--- src/rtl/swap_sequencer.sv ---
// Sequencer around the shared 4:1 bus mux: owns registers A, B and T, loads A/B
// from external data while idle and swaps A<->B through T over three bus transfers.
module swap_sequencer #(
  parameter int N = 3
) (
  input  logic         clk,
  input  logic         reset_n,
  input  logic [N-1:0] bus_in,
  input  logic         ld_a,
  input  logic         ld_b,
  input  logic         swap,
  output logic [1:0]   sel,
  output logic [N-1:0] a_q,
  output logic [N-1:0] b_q,
  output logic [N-1:0] t_q,
  output logic         busy,
  output logic         done
);

  typedef enum logic [2:0] {
    IDLE   = 3'd0,
    XFER_T = 3'd1,
    XFER_A = 3'd2,
    XFER_B = 3'd3,
    DONE   = 3'd4
  } state_t;

  state_t       state_q, state_d;
  logic [N-1:0] a_d, b_d, t_d;

  // bus_in is the mux output for the current sel, so each transfer state simply
  // captures the bus into its destination register.
  always_comb begin
    state_d = state_q;
    a_d     = a_q;
    b_d     = b_q;
    t_d     = t_q;
    case (state_q)
      IDLE: begin
        if (swap) begin
          state_d = XFER_T;
        end else begin
          if (ld_a) a_d = bus_in;
          if (ld_b) b_d = bus_in;
        end
      end
      XFER_T: begin
        t_d     = bus_in;
        state_d = XFER_A;
      end
      XFER_A: begin
        a_d     = bus_in;
        state_d = XFER_B;
      end
      XFER_B: begin
        b_d     = bus_in;
        state_d = DONE;
      end
      DONE:    state_d = IDLE;
      default: state_d = IDLE;
    endcase
  end

  always_ff @(posedge clk or negedge reset_n) begin
    if (!reset_n) begin
      state_q <= IDLE;
      a_q     <= '0;
      b_q     <= '0;
      t_q     <= '0;
    end else begin
      state_q <= state_d;
      a_q     <= a_d;
      b_q     <= b_d;
      t_q     <= t_d;
    end
  end

  // Moore decode: outputs depend on the state register only.
  always_comb begin
    sel  = 2'b00;
    busy = 1'b0;
    done = 1'b0;
    case (state_q)
      XFER_T: begin sel = 2'b01; busy = 1'b1; end
      XFER_A: begin sel = 2'b10; busy = 1'b1; end
      XFER_B: begin sel = 2'b11; busy = 1'b1; end
      DONE:   begin sel = 2'b00; busy = 1'b1; done = 1'b1; end
      default: ;
    endcase
  end

endmodule
--- config.mk ---
export PLATFORM = asap7
export DESIGN_NAME = swap_sequencer
export DESIGN_NICKNAME = d
export VERILOG_FILES = /design/src/rtl/swap_sequencer.sv
export SDC_FILE = /design/constraint.sdc
export NUM_CORES = 1
export LEC_CHECK = 0
export BUFFER_PORTS_ARGS = -buffer_cell BUFx4_ASAP7_75t_R
export CORE_MARGIN = 1
export CORE_UTILIZATION = 42
export CORNER = TC
export DETAILED_ROUTE_END_ITERATION = 6
export PLACE_DENSITY = 0.68
export SLEW_MARGIN = 30
export SYNTH_ARGS = -nofsm -noshare
export SYNTH_HDL_FRONTEND = slang
export SYNTH_SLANG_ARGS = --single-unit
--- constraint.sdc ---
# times in ps, capacitances in fF
create_clock -name clk -period 320 [get_ports clk]
set_input_delay 32 -clock clk [delete_from_list [all_inputs] [get_ports clk]]
set_output_delay 32 -clock clk [all_outputs]
set_load 2 [all_outputs]
* After elaboration in Yosys (flattened, before gate mapping) *
Cells that the tools add are included.

word-level totals
  register bits = 12
  output and inout bits = 13
  bits of input ports = 8

cells by class
  reductions and logical operators = 6
  equality and inequality tests = 8
  multiplexer cells = 11

operators with widths
  kind                                            number
  2-to-1 mux 3 bit                                5
  case mux 3 bit (2 select lines)                 2
  case mux 3 bit (4 select lines)                 1
  != test 2 bit (second input constant)           4
  == test 3 x 2 -> 1 bit (second input constant)  2
  case mux 2 bit (3 select lines)                 1
  AND reduction 3 bit                             2
  nonzero test 2 bit                              2
  OR reduction 4 bit                              1
  == test 3 x 1 -> 1 bit (second input constant)  1
  == test 3 bit (second input constant)           1
  zero test 3 bit                                 1
  2-to-1 mux 1 bit                                2

* Depth between registers and ports, before layout *
Gate-level depths: netlist (run 1).

  depth after elaboration = 3
  gate-level depth with buffers = 4
  depth with buffers taken out = 4

* Worst setup path after synthesis (run 1) *
OpenSTA, ideal clock, no wires.

  path kind = reg2reg
  start point = reg state_q[1]
  end point = reg b_q[0]
  stages on the path, launching flop included = 5
  path buffers = 0
  slack = 119.5 ps
  data arrival time = 181.8 ps
  cell sequence = DFFASRHQNx1 AND2x4 AND3x2 OA211x2 AO21x2

between the ends
  word-level cells in the longest chain between the ends = 3

ends and longest elaborated chain
  what                                                                  line  source
  start: declaration                                                    28    state_t state_q, state_d;
  start signal: assignment                                              71    state_q <= state_d;
  == test 3 x 2 -> 1 bit / zero test 3 bit (equally long branches)      38    case (state_q)
  nonzero test 2 bit (no line) / != test 2 bit (equally long branches)  --
  AND reduction 3 bit (no line)                                         --
  end signal: assignment                                                68    b_q <= '0;
  end signal: assignment                                                73    b_q <= b_d;
  end: declaration                                                      14    output logic [N-1:0] b_q,

Parallel ways exist; a longest one is shown, timed or not.
A chain may end at the register's enable or synchronous reset.

* Final worst setup path (run 1) *
  start point = reg state_q[2]
  end point = out busy

between the ends
  word-level cells in the longest chain between the ends = 3

ends and longest elaborated chain
  what                                         line  source
  == test 3 bit, or another cell as far along  83    case (state_q)
  OR reduction 4 bit (no line) (*)             --
  2-to-1 mux 1 bit (*)                         83
  end: declaration                             16    output logic busy,

Every way passes the cells marked *; elsewhere a longest branch is shown, timed or not.

==> results.md, run 1 <==
* Post CTS Setup Buffer Count at 0
* CP max stage delay at 94 ps
* Peak supply drop at 6510 uV
* Number of synthesized register bits at 12
* CTS buffer count at 3
* Share of layout cells above drive strength 1 at 43.8%
* Final min period at 262 ps
* Status: finished, final reports clean
* Final Hold Viols at 0
* Worst Tran Pin Value at 82.4 ps
* Global route overflow at 0
* Clk sinks at 12
* Yosys warns at 1
* CP Data Arrival Time at 230 ps
* DP HPWL at 120 microns
* Gr busiest metal: M2
* Core area at 19.4 sq um
* CP Max Fanout at 11
* Crit path required time at 288 ps
* PD cells at 23500 nW/um^2
* Rows at 16
* Reg2Reg Setup Slack at 109 ps
* WL per Instance at 1.20 microns
* Core Util, Final at 64.8%
* Tot GR Track Use at 4.85%
* Leakage at 0.00857 uW
* M4 usage at 2.38%
* Critical path startpoint category: register
* Pwr Total at 294 uW
* Grt M3 use at 8.67%
* Drt via density at 4.90
* Width of the die at 6.55 microns
* Commonest non-fill, non-tap cells in the layout: BUFx4, INVx1, DFFASRHQNx1, TIEHIx1, NOR2x1
* Vias at 627
* R2r endpoint: b_q[1]
* RSZ-0062 raised after global routing: no
* WL final at 153 microns
* Final worst setup slack at 58.5 ps
* Slowest-stage cell, CP: DFFASRHQNx1
* M3 wire length at 69 microns
* Final instance area at 12.5 sq um
* Commonest non-fill, non-tap cell in the layout: BUFx4
* Max cap viols at 0
* Clock tree from TritonCTS: built
* GPL Wtd Cong at 0.479
* # nets final at 105
* Layout area overhead at 44.1%
* DRC at 0
* Die Y at 6.55 microns
* WL M2 at 59 microns
* Slew Limit Fails at 0
* Avg Cell Area, Syn at 0.143 sq um
* FILL cells at 127
* Root Buffer: BUFx2
* Setup CP Type: reg2out
* M4 wire length at 13 microns
* TritonRoute pass-1 iters at 2
* Vias in the first global route at 634
* Mapped Cells at 61
* M2 Usage GRT at 9.74%
* Setup-failing EPs final at 0
* Setup WS pre-CTS at 108 ps
* Crit path cell chain: INVx1 -> XNOR2x2 -> BUFx4
* H-tree depth at 1
* Worst-Skew Late Latency at 41 ps
* Post-synthesis sequential area ratio at 52.3%
* First-pass GRT wire length at 255 microns
* Slew headroom at 74.3%
* Placement Cell Area at 12.1 sq um
* Pin count of the biggest net entering global routing at 13
* R2R cell count at 4
* Setup TNS at 0 ps
* Reg-to-reg startpoint: state_q[1]
* Iter 0 DRT Violations at 1
* Port bufs at 20
* Ports at 21
* Clk buf depth at 2
* Post-Synthesis Cell Area at 8.70 sq um
* Synth cell types at 19
* FMAX at 3.82 GHz
* CP Capture Type: primary output
* Die area at 42.9 sq um
* Ant diodes at 0
* Routed Antenna Nets at 0
* Setup Skew at 2.82 ps
* Starting density of the core at 45.0%
* Period utilization at 81.7%
* Worst hold path class: in2async
* Clock Pin Slew Worst Setup and Hold Paths at 24 ps
## power by group
| part | total, uW | switching (uW) | internal (uW) | leakage, uW |
|---|---|---|---|---|
| sequential | 95.6 | 19.3 | 76.3 | 0.00209 |
| clock | 34.9 | 14.9 | 20.0 | 0.000443 |
| combinational | 164 | 68.4 | 95.3 | 0.00604 |
| total | 294 | 103 | 192 | 0.00857 |
## metal layers
metal | share of wire (%) | up-vias
M2 | 39 | 332
M6 | 0 | 0
M1 | - | 249
M5 | 7.2 | 0
M4 | 8.5 | 14
M7 | 0 | -
M3 | 45 | 32
## synthesized netlist by cell type (all sizes together)
| cell type | count | area share (%) |
|---|---|---|
| OR3 | 3 | 3.0 |
| NOR2 | 5 | 5.0 |
| AND2 | 5 | 5.7 |
| NAND2 | 1 | 1.0 |
| OAI21 | 1 | 1.3 |
| TIEHI | 1 | 0.50 |
| INV | 13 | 6.5 |
| XOR2 | 1 | 1.8 |
| XNOR2 | 1 | 1.8 |
| AND3 | 3 | 3.2 |
| BUF | 1 | 1.0 |
| OA21 | 3 | 3.5 |
| AOI21 | 2 | 2.7 |
| AO21 | 6 | 6.5 |
| OA211 | 3 | 4.0 |
| DFFASRHQN | 12 | 52 |
## per-stage QoR
stage / instances / hold WS [ps]
finish: 128 / 2.97
global placement: 123 / 36.6
detailed placement: 123 / 37.0
CTS: 128 / 2.86
floorplan: 72 / 10.8
global route: 128 / 0.469
## layout make-up
cell class	count	area [sq um]	share of cell area [%]
repair buffers	21	2.11	16.9
clock buffers	4	0.394	3.14
inverters	13	0.569	4.53
tie cells	12	0.525	4.19
flip-flops and latches	12	4.55	36.3
multi-input cells	34	3.46	27.6
well taps	32	0.933	7.44
## cells by family after synthesis
logic type             count (synthesis)  share of synthesized area [%]
AND/OR/NAND/NOR                       17                           17.9
buffers and inverters                 14                           7.54
XOR/XNOR                               2                           3.69
AO/OA/AOI/OAI                         15                           18.1
flip-flops                            12                           52.3
other                                  1                          0.503
## worst max-delay path by stage
stage	from	end	slack (ps)	cells past startpoint
6_report	state_q[2]	busy	58	3
5_1_grt	state_q[2]	busy	49	3
4_1_cts	state_q[2]	busy	58	3
3_5_place_dp	state_q[2]	busy	108	3
3_3_place_gp	state_q[2]	busy	110	3
2_1_floorplan	state_q[1]	b_q[0]	119	4
## registers in the layout, summed over array words and instances (netlist names)
register	cells
a_q	3
b_q	3
state_q	3
t_q	3
## repair_timing
item,4_1_cts,5_1_grt
endpoints found under the hold margin,12,0
hold buffers,1,0
resized for setup,0,0
## critical path: cells and delay by family (launching register included)
| kind | cells | cell delay (ps) |
|---|---|---|
| XOR/XNOR | 1 | 40 |
| buffers and inverters | 2 | 54 |
| flip-flops | 1 | 94 |
Power figures use the tool's default switching activity.
==> run 2, diff against run 1 <==
- ABC_AREA: not set -> 1
- PLACE_DENSITY: 0.68 -> 0.67
- clock period: 320 -> 275 ps (I/O delays scaled with it)
==> results.md, run 2 <==
* Die area at 46.2 sq um
* CTS buffer count at 3
* Crit path required time at 248 ps
* Routed Antenna Nets at 0
* DRC at 0
* Die Y at 6.80 microns
* Period utilization at 94.0%
* Vias at 663
* Worst-Skew Late Latency at 41 ps
* CP Capture Type: primary output
* Post-Synthesis Cell Area at 9.67 sq um
* Setup CP Type: reg2out
* Vias in the first global route at 677
* Synth top area share at 47.1%
* Final Hold Viols at 0
* Tot GR Track Use at 4.94%
* First-pass GRT wire length at 279 microns
* Number of synthesized register bits at 12
* Slew Limit Fails at 0
* FMAX at 3.87 GHz
* Core area at 21.8 sq um
* Post-CTS Hold Fix Bufs at 2
* Clock tree from TritonCTS: built
* Ant diodes at 0
* RSZ-0062 raised after global routing: no
* Clk sinks at 12
* Yosys warns at 1
* Max cap viols at 0
* Worst hold path class: in2reg
* PD cells at 25800 nW/um^2
* Most area-consuming cells after synthesis: DFFASRHQNx1, NAND2x1, OAI21x1, INVx1, NOR2x1
* FFs w/ async S/R, synth at 100%
* Worst Tran Pin Value at 95.4 ps
* Commonest non-fill, non-tap cell in the layout: BUFx4
* H-tree depth at 1
* Ports at 21
* Leading area contributor after synthesis: DFFASRHQNx1
* R2R cell count at 5
* Final min period at 259 ps
* Setup Skew at 2.17 ps
* Rows at 17
* CP Data Arrival Time at 231 ps
* Commonest non-fill, non-tap cells in the layout: BUFx4, INVx1, NAND2x1, DFFASRHQNx1, TIEHIx1
* WL final at 159 microns
* Setup-failing EPs final at 0
* Width of the die at 6.80 microns
* Critical path startpoint category: register
* Leakage at 0.00873 uW
* CP Max Fanout at 7
* Share of layout cells above drive strength 1 at 33.7%
* Main synth FF type: DFFASRHQNx1
* Synth top cells by count: DFFASRHQNx1, INVx1, NAND2x1
* Cells after DPL at 132
* Synth cell types at 17
* Starting density of the core at 44.3%
* Mapped Cells at 67
* Drt via density at 4.80
* Global route overflow at 0
* Avg Cell Area, Syn at 0.144 sq um
* Layout area overhead at 41.6%
* Root Buffer: BUFx2
* Iter 0 DRT Violations at 26
* Post CTS Setup Buffer Count at 0
* Clock Pin Slew Worst Setup and Hold Paths at 23 ps
* # nets final at 113
* TritonRoute pass-1 iters at 2
* Hold depth at 3
* Clk buf depth at 2
* Slew headroom at 70.2%
* Status: finished, final reports clean
* Post-synthesis sequential area ratio at 47.1%
* Pin count of the biggest net entering global routing at 13
* GPL Wtd Cong at 0.504
* CTS resizes at 0
* WL per Instance at 1.15 microns
* Peak supply drop at 8780 uV
* Port bufs at 20
* Setup TNS at 0 ps
* DP HPWL at 135 microns
* Non-Filler Instances at 138
## run 2: worst paths after layout
kind / startpoint / to / slack (ps)
max in group asynchronous: reset_n / state_q[0] / 236
worst min register to register: a_q[0] / a_q[0] / 71
worst min-delay path: bus_in[2] / a_q[2] / 10
worst max-delay path: state_q[1] / busy / 16
min in group asynchronous: reset_n / a_q[0] / 20
worst max register to register: state_q[1] / a_q[0] / 40
## run 2: critical path, stage by stage (launching register included)
cell and delay (ps):
DFFASRHQNx1 99, AND3x1 36, OR3x1 27, BUFx4 27
## run 2: final cells by class
class                   count  area (sq um)
fillers                   126          8.12
tie cells                  12         0.525
clock buffers               4         0.394
repair buffers             23          2.27
inverters                  13         0.583
flip-flops and latches     12          4.55
well taps                  34         0.991
multi-input cells          40          4.37
## run 2: layer usage
layer  GRT usage (%)  vias to the layer above  routed length [microns]
M6                 0                        0                        0
M2              11.0                      349                       60
M7                 0                        -                        0
M3              8.51                       34                       73
M4              2.57                       17                       14
M5              2.54                        0                       11
M1                 -                      263                        -
## run 2: power breakdown
group,switching [uW],total (uW),internal [uW],leakage (uW)
clock,17.1,40.3,23.3,0.000443
combinational,110,205,94.8,0.00625
sequential,20.8,108,87.7,0.00203
total,148,354,206,0.00873
## run 2: cells by family after synthesis
kind of cell | count (synthesis) | share of synthesized area [%]
DFF | 12 | 47.1
AOI/OAI and AO/OA | 12 | 13.3
and+or+nand+nor | 28 | 32.0
buffers and inverters | 14 | 7.24
other | 1 | 0.452
## run 2: stage by stage
step           area [sq um]  worst slack, ps  util [%]  hold WS, ps  power [uW]
5_1_grt                13.7             10.3      62.8         8.70         368
6_report               13.7             16.4      62.8         10.1         354
4_1_cts                13.7             15.5      62.8         9.92         357
2_1_floorplan          10.1             48.7         -         6.34         252
3_3_place_gp           13.2             42.7      60.3         32.1         316
3_5_place_dp           13.2             40.9      60.3         32.3         316
==> run 3, diff against run 2 <==
- CORE_ASPECT_RATIO: not set -> 0.9
- REMOVE_ABC_BUFFERS: not set -> 1
==> results.md, run 3 (synthesis gave the netlist of run 2 again) <==
* Worst-Skew Late Latency at 41 ps
* Pin count of the biggest net entering global routing at 8
* Reg-to-reg startpoint: state_q[1]
* Width of the die at 7.06 microns
* Clock Pin Slew Worst Setup and Hold Paths at 23 ps
* Leakage at 0.00880 uW
* Non-Filler Instances at 137
* Layout area overhead at 41.8%
* Worst hold path class: in2reg
* Drt via density at 4.69
* CTS buffer count at 3
* WL per Instance at 1.18 microns
* Switching share of power at 41.8%
* Tot GR Track Use at 5.02%
* Ports at 21
* Crit path from: state_q[1]
* Clk sinks at 12
* Period utilization at 94.1%
* CP Data Arrival Time at 231 ps
* Setup CP Type: reg2out
* Final Hold Viols at 0
* Iter 0 DRT Violations at 8
* Starting density of the core at 44.6%
* Hold depth at 3
* Clock tree from TritonCTS: built
* FMAX at 3.86 GHz
* Slew headroom at 70.3%
* Port bufs at 20
* Die area at 46.2 sq um
* Crit path required time at 248 ps
* Slowest-stage cell, CP: DFFASRHQNx1
* Slew Limit Fails at 0
* Vias in the first global route at 698
* Ant diodes at 0
* Setup TNS at 0 ps
* WL final at 161 microns
* Rows at 16
* Logic pwr share at 58.1%
* Share of layout cells above drive strength 1 at 34.3%
* TritonRoute pass-1 iters at 2
* Commonest non-fill, non-tap cells in the layout: BUFx4, INVx1, NAND2x1, DFFASRHQNx1, TIEHIx1
* R2R cell count at 5
* Root Buffer: BUFx2
* Vias at 643
* CTS resizes at 0
* Die Y at 6.55 microns
* Hold wc startpoint: bus_in[2]
* DRC at 0
* Clk network pwr share at 11.4%
* Commonest non-fill, non-tap cell in the layout: BUFx4
* Sw power at 148 uW
* Internal power at 206 uW
* Peak supply drop at 8140 uV
* M4 wire length at 13 microns
* Crit path cell chain: AND3x1 -> OR3x1 -> BUFx4
* Critical path startpoint category: register
* RSZ-0062 raised after global routing: no
* Global route overflow at 0
* WL M2 at 64 microns
* DP HPWL at 138 microns
* FILL cells at 127
* Worst Tran Pin Value at 95.1 ps
* M3 wire length at 72 microns
* Area occupied by multi-input gates at 4.37 sq um
* Clk buf depth at 2
* CP Max Fanout at 7
* CP max stage delay at 99 ps
* Max cap viols at 0
* Setup Skew at 2.41 ps
* GPL Wtd Cong at 0.497
* H-tree depth at 1
* Seq pwr share at 30.5%
* Setup-failing EPs final at 0
* # nets final at 114
* FF+latch area at 4.55 sq um
* PD cells at 25800 nW/um^2
* Routed Antenna Nets at 0
* CP Capture Type: primary output
* Cells after DPL at 130
* First-pass GRT wire length at 295 microns
* Final min period at 259 ps
* Core area at 21.7 sq um
* Status: finished, final reports clean
-- run 3: changes by cell type in the layout (fill, tap and decap cells not counted) --
| cell | delta |
|---|---|
| BUFx2 | +1 |
-- run 3: critical path, delay by kind of cell (launching register included) --
family,cells,cell delay (ps)
buffers and inverters,1,27
AND/OR/NAND/NOR,2,63
flip-flops,1,99
-- run 3: cell type report --
| type | count | share of cell area, % |
|---|---|---|
| multi-input cells | 40 | 31.9 |
| well taps | 32 | 6.81 |
| repair buffers | 24 | 17.1 |
| inverters | 13 | 4.26 |
| flip-flops and latches | 12 | 33.2 |
| clock buffers | 4 | 2.87 |
| tie cells | 12 | 3.83 |
-- run 3: metal layers --
| layer | share of wire (%) | up-vias | GRT usage, % |
|---|---|---|---|
| M7 | 0 | - | 0 |
| M2 | 40 | 330 | 10.7 |
| M4 | 8.1 | 14 | 2.27 |
| M1 | - | 265 | - |
| M5 | 6.2 | 0 | 2.63 |
| M6 | 0 | 0 | 0 |
| M3 | 45 | 34 | 9.26 |
-- run 3: path summary, 6_finish.rpt --
path | to | slack [ps]
setup reg to reg | a_q[0] | 41
hold / removal | a_q[2] | 10
max in group asynchronous | t_q[0] | 220
hold reg to reg | a_q[0] | 70
min in group asynchronous | state_q[2] | 11
setup / recovery | busy | 16
-- run 3: metrics by stage --
step	power (uW)	worst slack, ps	hold slack (ps)	utilization (%)	instance area [sq um]
finish	354	16.3	10.3	63.2	13.7
global route	368	10.1	9.90	63.2	13.7
CTS	357	16.0	10.0	63.2	13.7
detailed placement	316	41.2	32.3	60.3	13.1
global placement	315	43.8	32.5	60.3	13.1
floorplan	248	44.8	6.34	-	10.0
-- run 3: timing repair --
item | CTS | global route
setup buffers | 0 | 0
endpoints found under the hold margin | 12 | 0
hold buffers | 3 | 0
setup endpoints to repair | 0 | 0
-- run 3: power groups by stage --
stage	clock network (uW)	registers, uW	logic (uW)
2_1_floorplan	0	112	136
6_report	40.4	108	205
4_1_cts	40.5	108	208
5_1_grt	42.1	110	216
3_3_place_gp	0	110	206
3_5_place_dp	0	110	206
